==> config.mk <==
export PLATFORM = ihp-sg13g2
export DESIGN_NAME = local_ctrl_gen_flat
export DESIGN_NICKNAME = d
export VERILOG_FILES = /design/src/rtl/local_ctrl_gen_pkg.sv /design/src/rtl/local_ctrl_gen_if.sv /design/src/rtl/local_ctrl_gen_delay_line.sv /design/src/rtl/local_ctrl_gen.sv /design/src/flat_wrapper.sv
export SDC_FILE = /design/constraint.sdc
export NUM_CORES = 1
export LEC_CHECK = 0
export BUFFER_PORTS_ARGS = -buffer_cell sg13g2_buf_2
export CAP_MARGIN = 20
export CORE_AREA = 18 18 81 84
export DETAILED_ROUTE_END_ITERATION = 10
export DIE_AREA = 0 0 99 102
export PLACE_DENSITY = 0.57
export SETUP_SLACK_MARGIN = 0.3
export SYNTH_ARGS = -nofsm -noshare
export SYNTH_HDL_FRONTEND = slang
export SYNTH_SLANG_ARGS = --single-unit
==> constraint.sdc <==
create_clock -name clk_i -period 1 [get_ports clk_i]
set_clock_uncertainty 0.2 [all_clocks]
set_input_delay 0.1 -clock clk_i [delete_from_list [all_inputs] [get_ports clk_i]]
set_output_delay 0.1 -clock clk_i [all_outputs]
set_load 0.01 [all_outputs]
==> src/rtl/local_ctrl_gen_pkg.sv <==
// local_ctrl_pkg: shared state type and width/length helpers for local_ctrl_gen
package local_ctrl_pkg;
    typedef enum logic [1:0] {IDLE, FETCH, DRAIN, DONE} state_e;
    function automatic int clog2_min1(input int v);
        int r = 1;
        while ((1 << r) < v) r++;
        return r;
    endfunction
    function automatic int cycles_of(input int elements, input int mac_num);
        return elements / mac_num;
    endfunction
endpackage

==> src/rtl/local_ctrl_gen_if.sv <==
// local_ctrl_gen_if: host/buffer/MAC-array signals of local_ctrl_gen
// Ports: master = controller side (start_i/stall_i in, all *_o out); slave = the opposite view.
interface local_ctrl_gen_if #(
    parameter int A_W = 2,
    parameter int B_W = 5
);
    logic           start_i;
    logic           stall_i;
    logic           busy_o;
    logic [A_W-1:0] din1_addr_o;
    logic           din1_en_o;
    logic [B_W-1:0] din2_addr_o;
    logic           din2_en_o;
    logic           pu_en_o;
    logic           pu_clear_o;
    logic           pu_valid_o;
    logic           pu2_en_o;
    logic           done_o;
    modport master (
        input  start_i, stall_i,
        output busy_o, din1_addr_o, din1_en_o, din2_addr_o, din2_en_o,
               pu_en_o, pu_clear_o, pu_valid_o, pu2_en_o, done_o
    );
    modport slave (
        output start_i, stall_i,
        input  busy_o, din1_addr_o, din1_en_o, din2_addr_o, din2_en_o,
               pu_en_o, pu_clear_o, pu_valid_o, pu2_en_o, done_o
    );
endinterface

==> src/rtl/local_ctrl_gen_delay_line.sv <==
// ctrl_delay_line: DEPTH-stage shift register delaying a WIDTH-bit strobe bundle
// Ports: clk_i clock; rstn_i async active-low reset (clears every stage); din_i in; dout_o = din_i delayed DEPTH cycles.
module ctrl_delay_line #(
    parameter int DEPTH = 1,
    parameter int WIDTH = 1
) (
    input  logic             clk_i,
    input  logic             rstn_i,
    input  logic [WIDTH-1:0] din_i,
    output logic [WIDTH-1:0] dout_o
);
    logic [DEPTH-1:0][WIDTH-1:0] sr_q, sr_d;
    always_comb begin
        sr_d[0] = din_i;
        for (int i = 1; i < DEPTH; i++) sr_d[i] = sr_q[i-1];
    end
    always_ff @(posedge clk_i or negedge rstn_i) begin
        if (!rstn_i) sr_q <= '0;
        else         sr_q <= sr_d;
    end
    assign dout_o = sr_q[DEPTH-1];
endmodule

==> src/rtl/local_ctrl_gen.sv <==
// local_ctrl_gen: sequences din1/din2 buffer reads and MAC-array strobes for ROWS x COLUMN dot products
// Ports: clk_i clock; rstn_i async active-low reset; bus (master): start_i/stall_i in,
//        busy_o, din1/din2 address+enable, pu_en_o, pu_clear_o, pu_valid_o, pu2_en_o, done_o out.
// Build option: define LOCAL_CTRL_STALL_EN to honour stall_i; otherwise issue is strictly back-to-back.
module local_ctrl_gen
    import local_ctrl_pkg::*;
#(
    parameter int MAC_NUM  = 8,
    parameter int ELEMENTS = 32,
    parameter int COLUMN   = 8,
    parameter int ROWS     = 1,
    parameter int RD_LAT   = 1
) (
    input logic              clk_i,
    input logic              rstn_i,
    local_ctrl_gen_if.master bus
);
    localparam int CYCLES = cycles_of(ELEMENTS, MAC_NUM);
    localparam int A_W    = clog2_min1(ROWS * CYCLES);
    localparam int B_W    = clog2_min1(COLUMN * CYCLES);
    localparam int K_W    = clog2_min1(CYCLES);
    localparam int C_W    = clog2_min1(COLUMN);
    localparam int R_W    = clog2_min1(ROWS);
    localparam int D_W    = clog2_min1(RD_LAT + 2);

    state_e         state_q, state_d;
    logic [K_W-1:0] k_q, k_d;
    logic [C_W-1:0] c_q, c_d;
    logic [R_W-1:0] r_q, r_d;
    logic [D_W-1:0] drain_q, drain_d;
    logic [A_W-1:0] a1_q, a1_d;
    logic [B_W-1:0] a2_q, a2_d;
    logic           en_q, en_d, busy_q, busy_d, done_q, done_d, pu2_q, pu2_d;
    logic           stall, k_wrap, c_wrap, last_idx, pu_valid;
    logic [1:0]     issue_dly;

`ifdef LOCAL_CTRL_STALL_EN
    assign stall = bus.stall_i;
`else
    assign stall = 1'b0;
`endif

    // k/c/r always hold the indices of the most recent issue
    assign k_wrap   = k_q == K_W'(CYCLES - 1);
    assign c_wrap   = c_q == C_W'(COLUMN - 1);
    assign last_idx = k_wrap && c_wrap && r_q == R_W'(ROWS - 1);

    always_comb begin
        state_d = state_q;
        en_d    = 1'b0;
        k_d     = k_q;
        c_d     = c_q;
        r_d     = r_q;
        drain_d = drain_q;
        case (state_q)
            IDLE: if (bus.start_i) begin
                state_d = FETCH;
                en_d    = 1'b1;
            end
            FETCH: if (last_idx) begin
                state_d = DRAIN;
                drain_d = '0;
            end else if (!stall) begin
                en_d = 1'b1;
                k_d  = k_wrap ? '0 : k_q + 1'b1;
                c_d  = k_wrap ? (c_wrap ? '0 : c_q + 1'b1) : c_q;
                r_d  = (k_wrap && c_wrap) ? r_q + 1'b1 : r_q;
            end
            // last pu2_en_o leaves RD_LAT+2 cycles after the last issue
            DRAIN: if (drain_q == D_W'(RD_LAT + 1)) state_d = DONE;
                   else drain_d = drain_q + 1'b1;
            DONE: begin
                state_d = IDLE;
                k_d     = '0;
                c_d     = '0;
                r_d     = '0;
            end
        endcase
        a1_d   = A_W'(int'(r_d) * CYCLES + int'(k_d));
        a2_d   = B_W'(int'(c_d) * CYCLES + int'(k_d));
        busy_d = state_d != IDLE;
        done_d = state_d == DONE;
        pu2_d  = pu_valid;
    end

    always_ff @(posedge clk_i or negedge rstn_i) begin
        if (!rstn_i) begin
            state_q <= IDLE;
            k_q     <= '0;
            c_q     <= '0;
            r_q     <= '0;
            drain_q <= '0;
            a1_q    <= '0;
            a2_q    <= '0;
            en_q    <= 1'b0;
            busy_q  <= 1'b0;
            done_q  <= 1'b0;
            pu2_q   <= 1'b0;
        end else begin
            state_q <= state_d;
            k_q     <= k_d;
            c_q     <= c_d;
            r_q     <= r_d;
            drain_q <= drain_d;
            a1_q    <= a1_d;
            a2_q    <= a2_d;
            en_q    <= en_d;
            busy_q  <= busy_d;
            done_q  <= done_d;
            pu2_q   <= pu2_d;
        end
    end

    ctrl_delay_line #(.DEPTH(RD_LAT), .WIDTH(2)) u_issue (
        .clk_i  (clk_i),
        .rstn_i (rstn_i),
        .din_i  ({en_q, en_q && k_q == '0}),
        .dout_o (issue_dly)
    );
    ctrl_delay_line #(.DEPTH(RD_LAT + 1), .WIDTH(1)) u_last (
        .clk_i  (clk_i),
        .rstn_i (rstn_i),
        .din_i  (en_q && k_wrap),
        .dout_o (pu_valid)
    );

    assign bus.busy_o      = busy_q;
    assign bus.din1_addr_o = a1_q;
    assign bus.din1_en_o   = en_q;
    assign bus.din2_addr_o = a2_q;
    assign bus.din2_en_o   = en_q;
    assign bus.pu_en_o     = issue_dly[1];
    assign bus.pu_clear_o  = issue_dly[0];
    assign bus.pu_valid_o  = pu_valid;
    assign bus.pu2_en_o    = pu2_q;
    assign bus.done_o      = done_q;
endmodule
==> src/flat_wrapper.sv <==
// flat-port wrapper written by rule: the top's interface ports become plain ports
module local_ctrl_gen_flat import local_ctrl_pkg::*;
#(
    parameter int MAC_NUM  = 8,
    parameter int ELEMENTS = 32,
    parameter int COLUMN   = 8,
    parameter int ROWS     = 1,
    parameter int RD_LAT   = 1
)
  (clk_i, rstn_i, bus_start_i, bus_stall_i, bus_busy_o, bus_din1_addr_o, bus_din1_en_o, bus_din2_addr_o, bus_din2_en_o, bus_pu_en_o, bus_pu_clear_o, bus_pu_valid_o, bus_pu2_en_o, bus_done_o);
  local_ctrl_gen_if bus_i ();
  input logic clk_i;
  input logic rstn_i;
  input wire logic [$bits(bus_i.start_i)-1:0] bus_start_i;
  input wire logic [$bits(bus_i.stall_i)-1:0] bus_stall_i;
  output wire logic [$bits(bus_i.busy_o)-1:0] bus_busy_o;
  output wire logic [$bits(bus_i.din1_addr_o)-1:0] bus_din1_addr_o;
  output wire logic [$bits(bus_i.din1_en_o)-1:0] bus_din1_en_o;
  output wire logic [$bits(bus_i.din2_addr_o)-1:0] bus_din2_addr_o;
  output wire logic [$bits(bus_i.din2_en_o)-1:0] bus_din2_en_o;
  output wire logic [$bits(bus_i.pu_en_o)-1:0] bus_pu_en_o;
  output wire logic [$bits(bus_i.pu_clear_o)-1:0] bus_pu_clear_o;
  output wire logic [$bits(bus_i.pu_valid_o)-1:0] bus_pu_valid_o;
  output wire logic [$bits(bus_i.pu2_en_o)-1:0] bus_pu2_en_o;
  output wire logic [$bits(bus_i.done_o)-1:0] bus_done_o;
  assign bus_i.start_i = bus_start_i;
  assign bus_i.stall_i = bus_stall_i;
  assign bus_busy_o = bus_i.busy_o;
  assign bus_din1_addr_o = bus_i.din1_addr_o;
  assign bus_din1_en_o = bus_i.din1_en_o;
  assign bus_din2_addr_o = bus_i.din2_addr_o;
  assign bus_din2_en_o = bus_i.din2_en_o;
  assign bus_pu_en_o = bus_i.pu_en_o;
  assign bus_pu_clear_o = bus_i.pu_clear_o;
  assign bus_pu_valid_o = bus_i.pu_valid_o;
  assign bus_pu2_en_o = bus_i.pu2_en_o;
  assign bus_done_o = bus_i.done_o;
  local_ctrl_gen #(.MAC_NUM(MAC_NUM), .ELEMENTS(ELEMENTS), .COLUMN(COLUMN), .ROWS(ROWS), .RD_LAT(RD_LAT)) u_core (.clk_i(clk_i), .rstn_i(rstn_i), .bus(bus_i));
endmodule
==> results of run 1 <==
-- registers in the layout, summed over array words and instances (netlist names), 2 cells and up --
signal / cells
u_core.bus.din2_addr_o: 2
u_core.c_q: 2
u_core.drain_q: 2
u_core.state_q: 2
u_core.u_issue.dout_o: 2
-- layout by cell type, fill, tap and decap left out, drive strengths merged, types with 3 or more instances in the layout --
cell type  count
nor2           4
dfrbpq        18
nor3           4
buf           56
and2           6
o21ai          9
a21oi          5
nor2b          3
inv            6
-- per-stage QoR --
stage          utilization [%]  hold WS [ns]  total power [mW]  worst slack [ns]  std cells
6_report                  51.4       -0.0762              3.02          -0.00284        126
3_3_place_gp              41.6       -0.0111              2.24            0.0230        103
2_1_floorplan                -       -0.0164              1.89           0.00846         74
4_1_cts                   49.5       -0.0868              2.93            0.0326        119
3_5_place_dp              41.6       -0.0101              2.24           0.00644        103
5_1_grt                   51.4       -0.0877              3.23            -0.114        126
-- layer usage --
metal	GRT usage [%]	up-vias	routed length, um
Metal5	0	-	0
Metal4	0	0	40
Metal3	6.80	11	1250
Metal2	9.26	288	1330
Metal1	-	370	-
-- timing repair --
action                                 4_1_cts  5_1_grt
pin swaps                                   10        6
gates cloned                                 0        0
setup endpoints to repair                   30       30
resized for setup                           27        6
endpoints found under the hold margin        6        6
setup buffers                                9        7
-- cells by family (layout without fill, tap and decap cells) --
group / count (synthesis) / after routing
flip-flops: 18 / 18
AO/OA/AOI/OAI: 17 / 17
buffers and inverters: 10 / 62
XOR/XNOR: 1 / 1
AND/OR/NAND/NOR: 28 / 28
-- worst max-delay path, delay by kind of cell, from the launching register on --
family           cells  cell delay (ns)
flip-flops           1             0.22
AO/OA/AOI/OAI        1             0.11
AND/OR/NAND/NOR      2             0.36
-- how the worst min path moves through the flow --
| stage | cells past startpoint | from | to | slack (ns) |
|---|---|---|---|---|
| after floorplan | 0 | u_core.u_last.sr_d[1] | u_core.u_last.dout_o | -0.02 |
| final | 1 | rstn_i | u_core.r_q | -0.08 |
| after global routing | 1 | rstn_i | u_core.r_q | -0.09 |
| after global placement | 0 | u_core.u_last.sr_d[1] | u_core.u_last.dout_o | -0.01 |
| after CTS | 3 | bus_start_i | u_core.bus.busy_o | -0.09 |
| after detailed placement | 0 | u_core.u_last.sr_d[1] | u_core.u_last.dout_o | -0.01 |
-- layout make-up --
class                           instances  area [um^2]
Clock buffer                            5         45.4
Multi-Input combinational cell         46          488
Timing Repair Buffer                   51          602
Fill cell                             227         1950
Inverter                                4         21.8
Sequential cell                        18          894
Clock inverter                          2         10.9
-- power breakdown --
part | internal [mW] | switching [mW]
registers | 1.34 | 0.132
logic | 0.807 | 0.482
clock network | 0.105 | 0.157
==> Implementation_results.wiki, run 1 <==
{| class="wikitable"
! Metric !! Value
|-
| Via count of the first global-routing pass || 726
|-
| Setup crit start kind || register
|-
| Total routing resource utilization after global routing || slightly below 4%
|-
| Vias per Instance || ~5.3
|-
| Clock Sinks || 18
|-
| Library cell occupying the most area in the post-synthesis netlist || sg13g2_dfrbpq_1
|-
| Largest family of logic cells by synthesized area || simple AND/OR/NAND/NOR gates
|-
| Cell Chain, Critical Path || nand4_1 > or2_2 > a21o_1
|-
| Delay of the slowest cell on the worst path || 0.22 ns
|-
| Setup TNS || -0.00284 ns
|-
| Worst setup path startpoint || u_core.k_q[0]
|-
| Start of the worst register-to-register path || u_core.k_q[0]
|-
| Standard cell with the maximum stage delay on the critical path || sg13g2_dfrbpq_2
|-
| Post-route cell area || around 0.0021 mm^2
|-
| Count of antenna diodes in the layout || 0
|-
| Floorplan core area || between 0.004 and 0.005 mm^2
|-
| Buffers added on ports || 17
|-
| Type of the worst min-delay path || primary input to async pin
|-
| Commonest cells post-synth || sg13g2_dfrbpq_1, sg13g2_o21ai_1, sg13g2_and2_1
|-
| Crit Path Max Fanout || 5
|-
| Most used standard cell by instance count after synthesis || sg13g2_dfrbpq_1
|-
| Number of endpoints failing setup at the final stage || 1
|-
| Root buf cell || sg13g2_buf_2
|-
| Kind of end point of the critical path || register
|-
| Row Count || 17
|-
| H-tree level count || 2
|-
| Sequential cell area fraction in the yosys report || a little over three fifths
|-
| Signed area change from the synthesized netlist to the final layout || 46.1%
|-
| Count of final max-slew check failures || 0
|-
| Setup Crit Path Kind || register to register
|-
| Power Dens Cells || about 1500 mW/mm^2
|-
| Post-route ant nets || 0
|-
| IR Drop Worst-Case VDD || about 0.0063 V
|-
| Reg2Reg Depth || 3
|-
| Maximum number of buffers from clock root to sink || 2
|-
| Slew at the pin closest to its max-slew limit || 0.136 ns
|-
| Clock transition time at the flip-flop clock pins of the worst setup and hold paths || ~0.06 ns
|-
| Residual overflow from global routing || 0
|-
| Number of nets in the final layout || between 100 and 150
|-
| HPWL after DPL || ~1.8 mm
|-
| Arrival time worst endpoint || around 0.9 ns
|-
| Vias after detailed routing || between 600 and 700
|-
| Worst Setup EP || u_core.state_q[0]
|-
| I/O pin total || 19
|-
| Data required time of the worst path || around 0.87 ns
|-
| Final Cycle Share || 100%
|-
| Count of cell types in the netlist || 22
|-
| Setup repair after global routing missed its margin || true
|-
| Worst-skew pair later-pin latency || roughly 0.19 ns
|-
| Fraction of synthesized cell area taken by the top area cell type || 62.5%
|-
| Prevailing post-synth register cell || sg13g2_dfrbpq_1
|-
| Number of synthesis warnings || 1
|-
| Drt first-iter violations || 52
|-
| Clock tree from TritonCTS || done
|-
| Number of instances in the synthesized netlist || 74
|-
| Number of well-tap cells placed || 0
|-
| Failing checks || hold timing, setup timing
|-
| Floorplan die area || 0.0101 mm^2
|-
| Cell Area, Synth || between 0.001 and 0.0015 mm^2
|-
| Chip width || 99 um
|-
| First-pass GRT wire length || 4.36 mm
|-
| Antenna violations before repair || 0
|-
| Final Worst Setup Slack || -0.00284 ns
|-
| Cell types with the largest area share after synthesis || sg13g2_dfrbpq_1, sg13g2_o21ai_1, sg13g2_and2_1, sg13g2_a21oi_1, sg13g2_nor3_1
|-
| DRC violation count after routing || 0
|-
| Pins over their fanout limit || 0
|-
| Final hold vios || 6
|-
| Leakage power || around 140 nW
|-
| Outcome || finished, violations left
|-
| CTS Buf Count || 5
|-
| Die Ht || approximately 100 um
|-
| Min cycle time layout || around 1.0 ns
|-
| First drt pass iteration count || 4
|-
| Wire length per cell after detailed routing || 20.8 um
|-
| Pin count of the biggest net entering global routing || 9
|-
| Synthesized-area fraction occupied by ao, oa, aoi and oai cells || between 10% and 20%
|-
| Cell area after placement || 0.00167 mm^2
|-
| Max-capacitance violation count || 0
|-
| Post-synthesis mux area share || 0%
|-
| Simple-gate share of the synthesized area || 18.8%
|-
| Parity-gate share of the synthesized area counting xor and xnor cells || about 1.0%
|-
| Reg-to-Reg End || u_core.state_q[0]
|-
| Average cell area after synthesis || roughly 19 um^2
|-
| Starting Density || between 30% and 40%
|-
| Proportion of layout cells with a drive suffix above 1 || between 40% and 50%
|-
| Detailed-route wire length || approximately 2.6 mm
|-
| Slew HR || 94.6%
|-
| Worst setup slack for register-to-register paths || -0.003 ns
|-
| Routability-driven placement congestion ratio || 0.455
|-
| Maximum operating frequency || around 1.0 GHz
|-
| Final Hold Slack || -0.0762 ns
|-
| Register bit total from synthesis || 18
|-
| Number of nets produced by synthesis || a little under 80
|}
Note: power is estimated with default switching activity, not from simulation.
==> run 2, diff against run 1 <==
Settings changed: ABC_AREA from default to 1, PLACE_DENSITY 0.57 to 0.56.
==> Implementation_results.wiki, run 2 <==
{| class="wikitable"
! Metric !! Value
|-
| Clock transition time at the flip-flop clock pins of the worst setup and hold paths || 0.07 ns
|-
| Total routing resource utilization after global routing || under 10%
|-
| Row Count || 17
|-
| Fraction of synthesized cell area taken by the top area cell type || around 64%
|-
| Vias per Instance || 4.86
|-
| Count of cell types in the netlist || 18
|-
| Register bit total from synthesis || 18
|-
| Worst setup slack for register-to-register paths || -0.03 ns
|-
| Pint || roughly 2.2 mW
|-
| Number of synthesis warnings || 1
|-
| Cell Chain, Critical Path || inv_2 > nor2_1 > nand4_1 > buf_4 > nand3_1 > nand2_1
|-
| Outcome || finished, violations left
|-
| Detailed-route wire length || about 2.5 mm
|-
| Arrival time worst endpoint || 0.91 ns
|-
| Kind of end point of the critical path || register
|-
| Fraction of power consumed by combinational cells || between 40 and 50%
|-
| I/O pin total || 19
|-
| Chip width || 99 um
|-
| Clock tree from TritonCTS || done
|-
| DRC violation count after routing || 0
|-
| IR Drop Worst-Case VDD || between 0.003 and 0.004 V
|-
| Cell types with the largest area share after synthesis || sg13g2_dfrbpq_1, sg13g2_nand3_1, sg13g2_nand2_1, sg13g2_inv_1, sg13g2_nor2_1
|-
| Switching component of the power || around 760 uW
|-
| Average cell area after synthesis || ~18 um^2
|-
| Sequential cell area fraction in the yosys report || approximately 64%
|-
| Post-route cell area || 0.00200 mm^2
|-
| Cell Area, Synth || around 0.0014 mm^2
|-
| Setup TNS || -0.175 ns
|-
| Cell area after placement || between 0.0015 and 0.002 mm^2
|-
| Setup Crit Path Kind || register to register
|-
| Min cycle time layout || 1.03 ns
|-
| Crit Path Max Fanout || 8
|-
| First drt pass iteration count || 4
|-
| Vias after detailed routing || 637
|-
| Root buf cell || sg13g2_buf_2
|-
| Routed length on Metal3 || about 960 um
|-
| Cell class contributing the biggest share of worst-path delay || simple AND/OR/NAND/NOR gates
|-
| Failing checks || hold timing, setup timing
|-
| Clock Sinks || 18
|-
| Floorplan die area || just over 0.01 mm^2
|-
| Count of placed standard cells including taps || ~110
|-
| Most used standard cell by instance count after synthesis || sg13g2_dfrbpq_1
|-
| Final Hold Slack || -0.0908 ns
|-
| Data required time of the worst path || 0.88 ns
|-
| Residual overflow from global routing || 0
|-
| Share of total power consumed by net switching || between 20% and 30%
|-
| Metal2 wire length || roughly 1.5 mm
|-
| Setup repair after global routing missed its margin || true
|-
| Final cell count without fillers || about 130
|-
| Drt first-iter violations || between 40 and 50
|-
| Sequential share of power || about half
|-
| Minimum setup slack after placement || -0.0516 ns
|-
| Worst-skew pair later-pin latency || around 0.20 ns
|-
| Sum of buffers and inverters on the critical path || 2
|-
| Pins over their fanout limit || 0
|-
| Maximum operating frequency || slightly below 1 GHz
|-
| Maximum number of buffers from clock root to sink || 2
|-
| Final hold vios || 4
|-
| Most frequent standard cell in the layout excluding fill and tap cells || sg13g2_buf_2
|-
| Proportion of layout cells with a drive suffix above 1 || between 40% and 50%
|-
| Number of well-tap cells placed || 0
|-
| Number of instances in the synthesized netlist || 78
|-
| Antenna violations before repair || 0
|-
| Proportion of power drawn by the clock network || under 10%
|-
| Final Cycle Share || 103%
|-
| Die Ht || 102 um
|-
| Routability-driven placement congestion ratio || about 0.45
|-
| Max-capacitance violation count || 0
|-
| Via count of the first global-routing pass || 660
|-
| Final design utilization || 50.0%
|-
| Number of endpoints failing setup at the final stage || 7
|-
| Number of nets produced by synthesis || a little over 80
|-
| Final Worst Setup Slack || -0.0336 ns
|-
| First-pass GRT wire length || around 4.0 mm
|-
| CTS Buf Count || 5
|-
| Starting Density || around a third
|-
| Type of the worst min-delay path || primary input to async pin
|-
| Count of final max-slew check failures || 0
|-
| Commonest cells post-synth || sg13g2_dfrbpq_1, sg13g2_inv_1, sg13g2_nand2_1, sg13g2_nand3_1, sg13g2_nor2_1
|-
| Post-route ant nets || 0
|-
| Power Dens Cells || between 1000 and 1500 mW/mm^2
|-
| Library cell occupying the most area in the post-synthesis netlist || sg13g2_dfrbpq_1
|-
| H-tree level count || 2
|-
| Pin count of the biggest net entering global routing || 9
|-
| Buffers added on ports || 17
|-
| Count of antenna diodes in the layout || 0
|-
| Number of nets in the final layout || around 130
|-
| Delay of the slowest cell on the worst path || between 0.2 and 0.25 ns
|-
| Floorplan core area || 0.00401 mm^2
|-
| Setup crit start kind || register
|-
| Leakage power || roughly 140 nW
|-
| Wire length per cell after detailed routing || approximately 19 um
|-
| Standard cell with the maximum stage delay on the critical path || sg13g2_dfrbpq_2
|-
| WL Metal4 || 31 um
|-
| Signed area change from the synthesized netlist to the final layout || 46.0%
|-
| Prevailing post-synth register cell || sg13g2_dfrbpq_1
|-
| Slew HR || about 95%
|-
| Total power || between 2 and 3 mW
|-
| Most frequent cells in the layout || sg13g2_buf_2, sg13g2_buf_1, sg13g2_inv_1, sg13g2_dfrbpq_1, sg13g2_nand3_1
|-
| Slew at the pin closest to its max-slew limit || 0.130 ns
|-
| Highest metal layer with signal wires || Metal4
|-
| HPWL after DPL || ~1.8 mm
|}
[run 2: changes by cell type after synthesis, sizes merged, moves of 2 or more]
cell,before,now
nor2,4,6
buf,6,4
inv,4,13
nand2,1,11
and4,2,0
and2,6,0
nand3,2,10
a21o,2,0
o21ai,9,1
nor2b,3,0
[run 2: power groups by stage]
| stage | clock [mW] | sequential, mW | combinational (mW) |
|---|---|---|---|
| final | 0.279 | 1.45 | 1.20 |
| after global routing | 0.319 | 1.46 | 1.33 |
| after CTS | 0.285 | 1.44 | 1.02 |
| after detailed placement | 0 | 1.44 | 0.785 |
| after global placement | 0 | 1.43 | 0.774 |
| after floorplan | 0 | 1.50 | 0.370 |
[run 2: layer usage]
layer	up-vias	track usage, %
Metal1	363	-
Metal2	266	9.54
Metal3	8	5.83
Metal4	0	0
Metal5	-	0
[run 2: logic make-up (layout without fill, tap and decap cells)]
| logic type | after synthesis | count (layout) | synth area share, % |
|---|---|---|---|
| AOI/OAI and AO/OA | 5 | 5 | 3.30 |
| DFF | 18 | 18 | 64.2 |
| xor gates and xnor gates | 1 | 1 | 1.06 |
| buffers and inverters | 17 | 70 | 7.93 |
| and+or+nand+nor | 37 | 37 | 23.5 |
[run 2: final timing paths]
| kind | startpoint | endpoint | cells after the start |
|---|---|---|---|
| min in group clk_i | bus_start_i | u_core.state_q[0] | 5 |
| max in group asynchronous | rstn_i | u_core.c_q[1] | 2 |
| setup / recovery | u_core.state_q[0] | u_core.drain_q[1] | 6 |
| setup reg to reg | u_core.state_q[0] | u_core.drain_q[1] | 6 |
| hold / removal | rstn_i | u_core.drain_q[1] | 1 |
| hold reg to reg | u_core.u_last.sr_d[1] | u_core.u_last.dout_o | 0 |
[run 2: cell type report]
class                           instances  area (um^2)
Timing Repair Buffer                   49          546
Fill cell                             238         2000
Sequential cell                        18          893
Clock buffer                            6         52.6
Inverter                               13         79.8
Multi-Input combinational cell         43          423
Clock inverter                          2         10.9
[run 2: what timing repair did]
| action | 4_1_cts | 5_1_grt |
|---|---|---|
| gates resized for setup | 15 | 15 |
| pin swaps | 6 | 4 |
| endpoints found under the setup margin | 30 | 30 |
| hold endpoints to repair | 5 | 4 |
| setup buffers | 10 | 6 |
[run 2: worst reg2reg max path: cells and delay by family (launching register included)]
family                 cells  stage delay [ns]
buffers and inverters      2             0.18
flip-flops                 1             0.21
AND/OR/NAND/NOR            4             0.33
==> run 3, diff against run 2 <==
Settings changed: REMOVE_ABC_BUFFERS from default to 1.
==> Implementation_results.wiki, run 3 (same netlist as run 2, synthesis figures left out) <==
{| class="wikitable"
! Metric !! Value
|-
| Most frequent standard cell in the layout excluding fill and tap cells || sg13g2_buf_2
|-
| Setup Crit Path Kind || register to register
|-
| Clock Sinks || 18
|-
| Chip width || 99 um
|-
| Clock transition time at the flip-flop clock pins of the worst setup and hold paths || around 0.06 ns
|-
| Final design utilization || 47.4%
|-
| Vias per Instance || approximately 5
|-
| Setup repair after global routing missed its margin || true
|-
| Number of well-tap cells placed || 0
|-
| Final hold vios || 4
|-
| Kind of end point of the critical path || register
|-
| Drt first-iter violations || 24
|-
| DRC violation count after routing || 0
|-
| Leakage power || approximately 140 nW
|-
| Outcome || finished, violations left
|-
| Max-capacitance violation count || 0
|-
| Failing checks || hold timing, setup timing
|-
| Row Count || 17
|-
| Most frequent cells in the layout || sg13g2_buf_2, sg13g2_buf_1, sg13g2_dfrbpq_1
|-
| Final Hold Slack || -0.103 ns
|-
| Wire length per cell after detailed routing || ~19 um
|-
| Count of antenna diodes in the layout || 0
|-
| Slew at the pin closest to its max-slew limit || between 0.1 and 0.15 ns
|-
| Crit Path Max Fanout || 6
|-
| Buffers added on ports || 17
|-
| Root buf cell || sg13g2_buf_2
|-
| Final Worst Setup Slack || -0.0392 ns
|-
| Count of final max-slew check failures || 0
|-
| CTS Buf Count || 5
|-
| Cell area after placement || 0.00163 mm^2
|-
| Number of nets in the final layout || around 120
|-
| Final Cycle Share || 104%
|-
| Residual overflow from global routing || 0
|-
| Setup TNS || -0.139 ns
|-
| Final cell count without fillers || 120
|-
| Number of endpoints failing setup at the final stage || 8
|-
| First-pass GRT wire length || around 3.9 mm
|-
| Setup crit start kind || register
|-
| Signed area change from the synthesized netlist to the final layout || 38.3%
|-
| Floorplan die area || 0.0101 mm^2
|-
| IR Drop Worst-Case VDD || ~0.0066 V
|-
| Floorplan core area || between 0.004 and 0.005 mm^2
|-
| H-tree level count || 2
|-
| First drt pass iteration count || 4
|-
| Die Ht || ~100 um
|-
| Arrival time worst endpoint || approximately 0.9 ns
|-
| Pins over their fanout limit || 0
|-
| HPWL after DPL || around 1.7 mm
|-
| Routability-driven placement congestion ratio || roughly 0.45
|-
| Clock tree from TritonCTS || done
|-
| I/O pin total || 19
|-
| Min cycle time layout || slightly above 1 ns
|-
| Pin count of the biggest net entering global routing || 9
|-
| Data required time of the worst path || 0.88 ns
|-
| Starting Density || around a third
|-
| Slew HR || a little over nine tenths
|-
| Post-route cell area || approximately 0.0019 mm^2
|-
| Proportion of layout cells with a drive suffix above 1 || approximately 43%
|-
| Power Dens Cells || ~1500 mW/mm^2
|-
| Via count of the first global-routing pass || roughly 640
|-
| Count of placed standard cells including taps || roughly 110
|-
| Total routing resource utilization after global routing || about 3.6%
|-
| Antenna violations before repair || 0
|-
| Maximum operating frequency || 0.962 GHz
|-
| Detailed-route wire length || roughly 2.2 mm
|-
| Post-route ant nets || 0
|-
| Worst-skew pair later-pin latency || 0.19 ns
|-
| Vias after detailed routing || roughly 600
|-
| Maximum number of buffers from clock root to sink || 2
|-
| Type of the worst min-delay path || primary input to async pin
|}
-- run 3: area by class of cell --
cell class,count,area (um^2)
timing repair buffer,39,459
multi-input combinational,43,414
inverter,13,78.0
fill,243,2110
clock inverter,2,10.9
clock buffer,5,45.4
sequential,18,893
-- run 3: worst paths after layout --
check	cells after the start	end	slack, ns	startpoint
worst max-delay path	6	u_core.drain_q[1]	-0.04	u_core.bus.din2_addr_o[1]
worst min-delay path	1	u_core.bus.done_o	-0.10	rstn_i
worst min register to register	0	u_core.u_last.dout_o	0.01	u_core.u_last.sr_d[1]
worst max register to register	6	u_core.drain_q[1]	-0.04	u_core.bus.din2_addr_o[1]
max in group asynchronous	2	u_core.c_q[1]	0.50	rstn_i
min in group clk_i	5	u_core.bus.din1_en_o	-0.03	bus_start_i
-- run 3: through the flow --
| stage | hold slack, ns | setup WS, ns | power [mW] |
|---|---|---|---|
| after floorplan | -0.0164 | -0.288 | 1.82 |
| after global placement | -0.0149 | -0.0241 | 2.17 |
| after detailed placement | -0.0103 | -0.0421 | 2.19 |
| after CTS | -0.107 | -0.0423 | 2.70 |
| after global routing | -0.119 | -0.140 | 2.97 |
| final | -0.103 | -0.0392 | 2.79 |
-- run 3: power by group --
part	internal (mW)	switching [mW]
Sequential	1.35	0.0944
Clock	0.105	0.162
Combinational	0.623	0.459
Total	2.08	0.715
-- run 3: routing by layer --
metal / GRT usage, % / routed length, um / up-vias
Metal1: - / - / 342
Metal2: 9.40 / 1290 / 255
Metal3: 5.35 / 931 / 4
Metal4: 0 / 11 / 0
Metal5: 0 / 0 / -
-- run 3: repair_timing --
item	4_1_cts	5_1_grt
setup endpoints to repair	30	30
setup buffers	4	2
gates resized for setup	19	10
hold endpoints to repair	4	4
pin swaps	0	1
-- run 3: critical path: stages, from the launching register on --
cell and delay, ns:
sg13g2_dfrbpq_2 0.20, sg13g2_nand2_2 0.06, sg13g2_nor3_2 0.11, sg13g2_nand4_1 0.15, sg13g2_buf_4 0.13, sg13g2_nand3_1 0.04, sg13g2_nand2_1 0.05
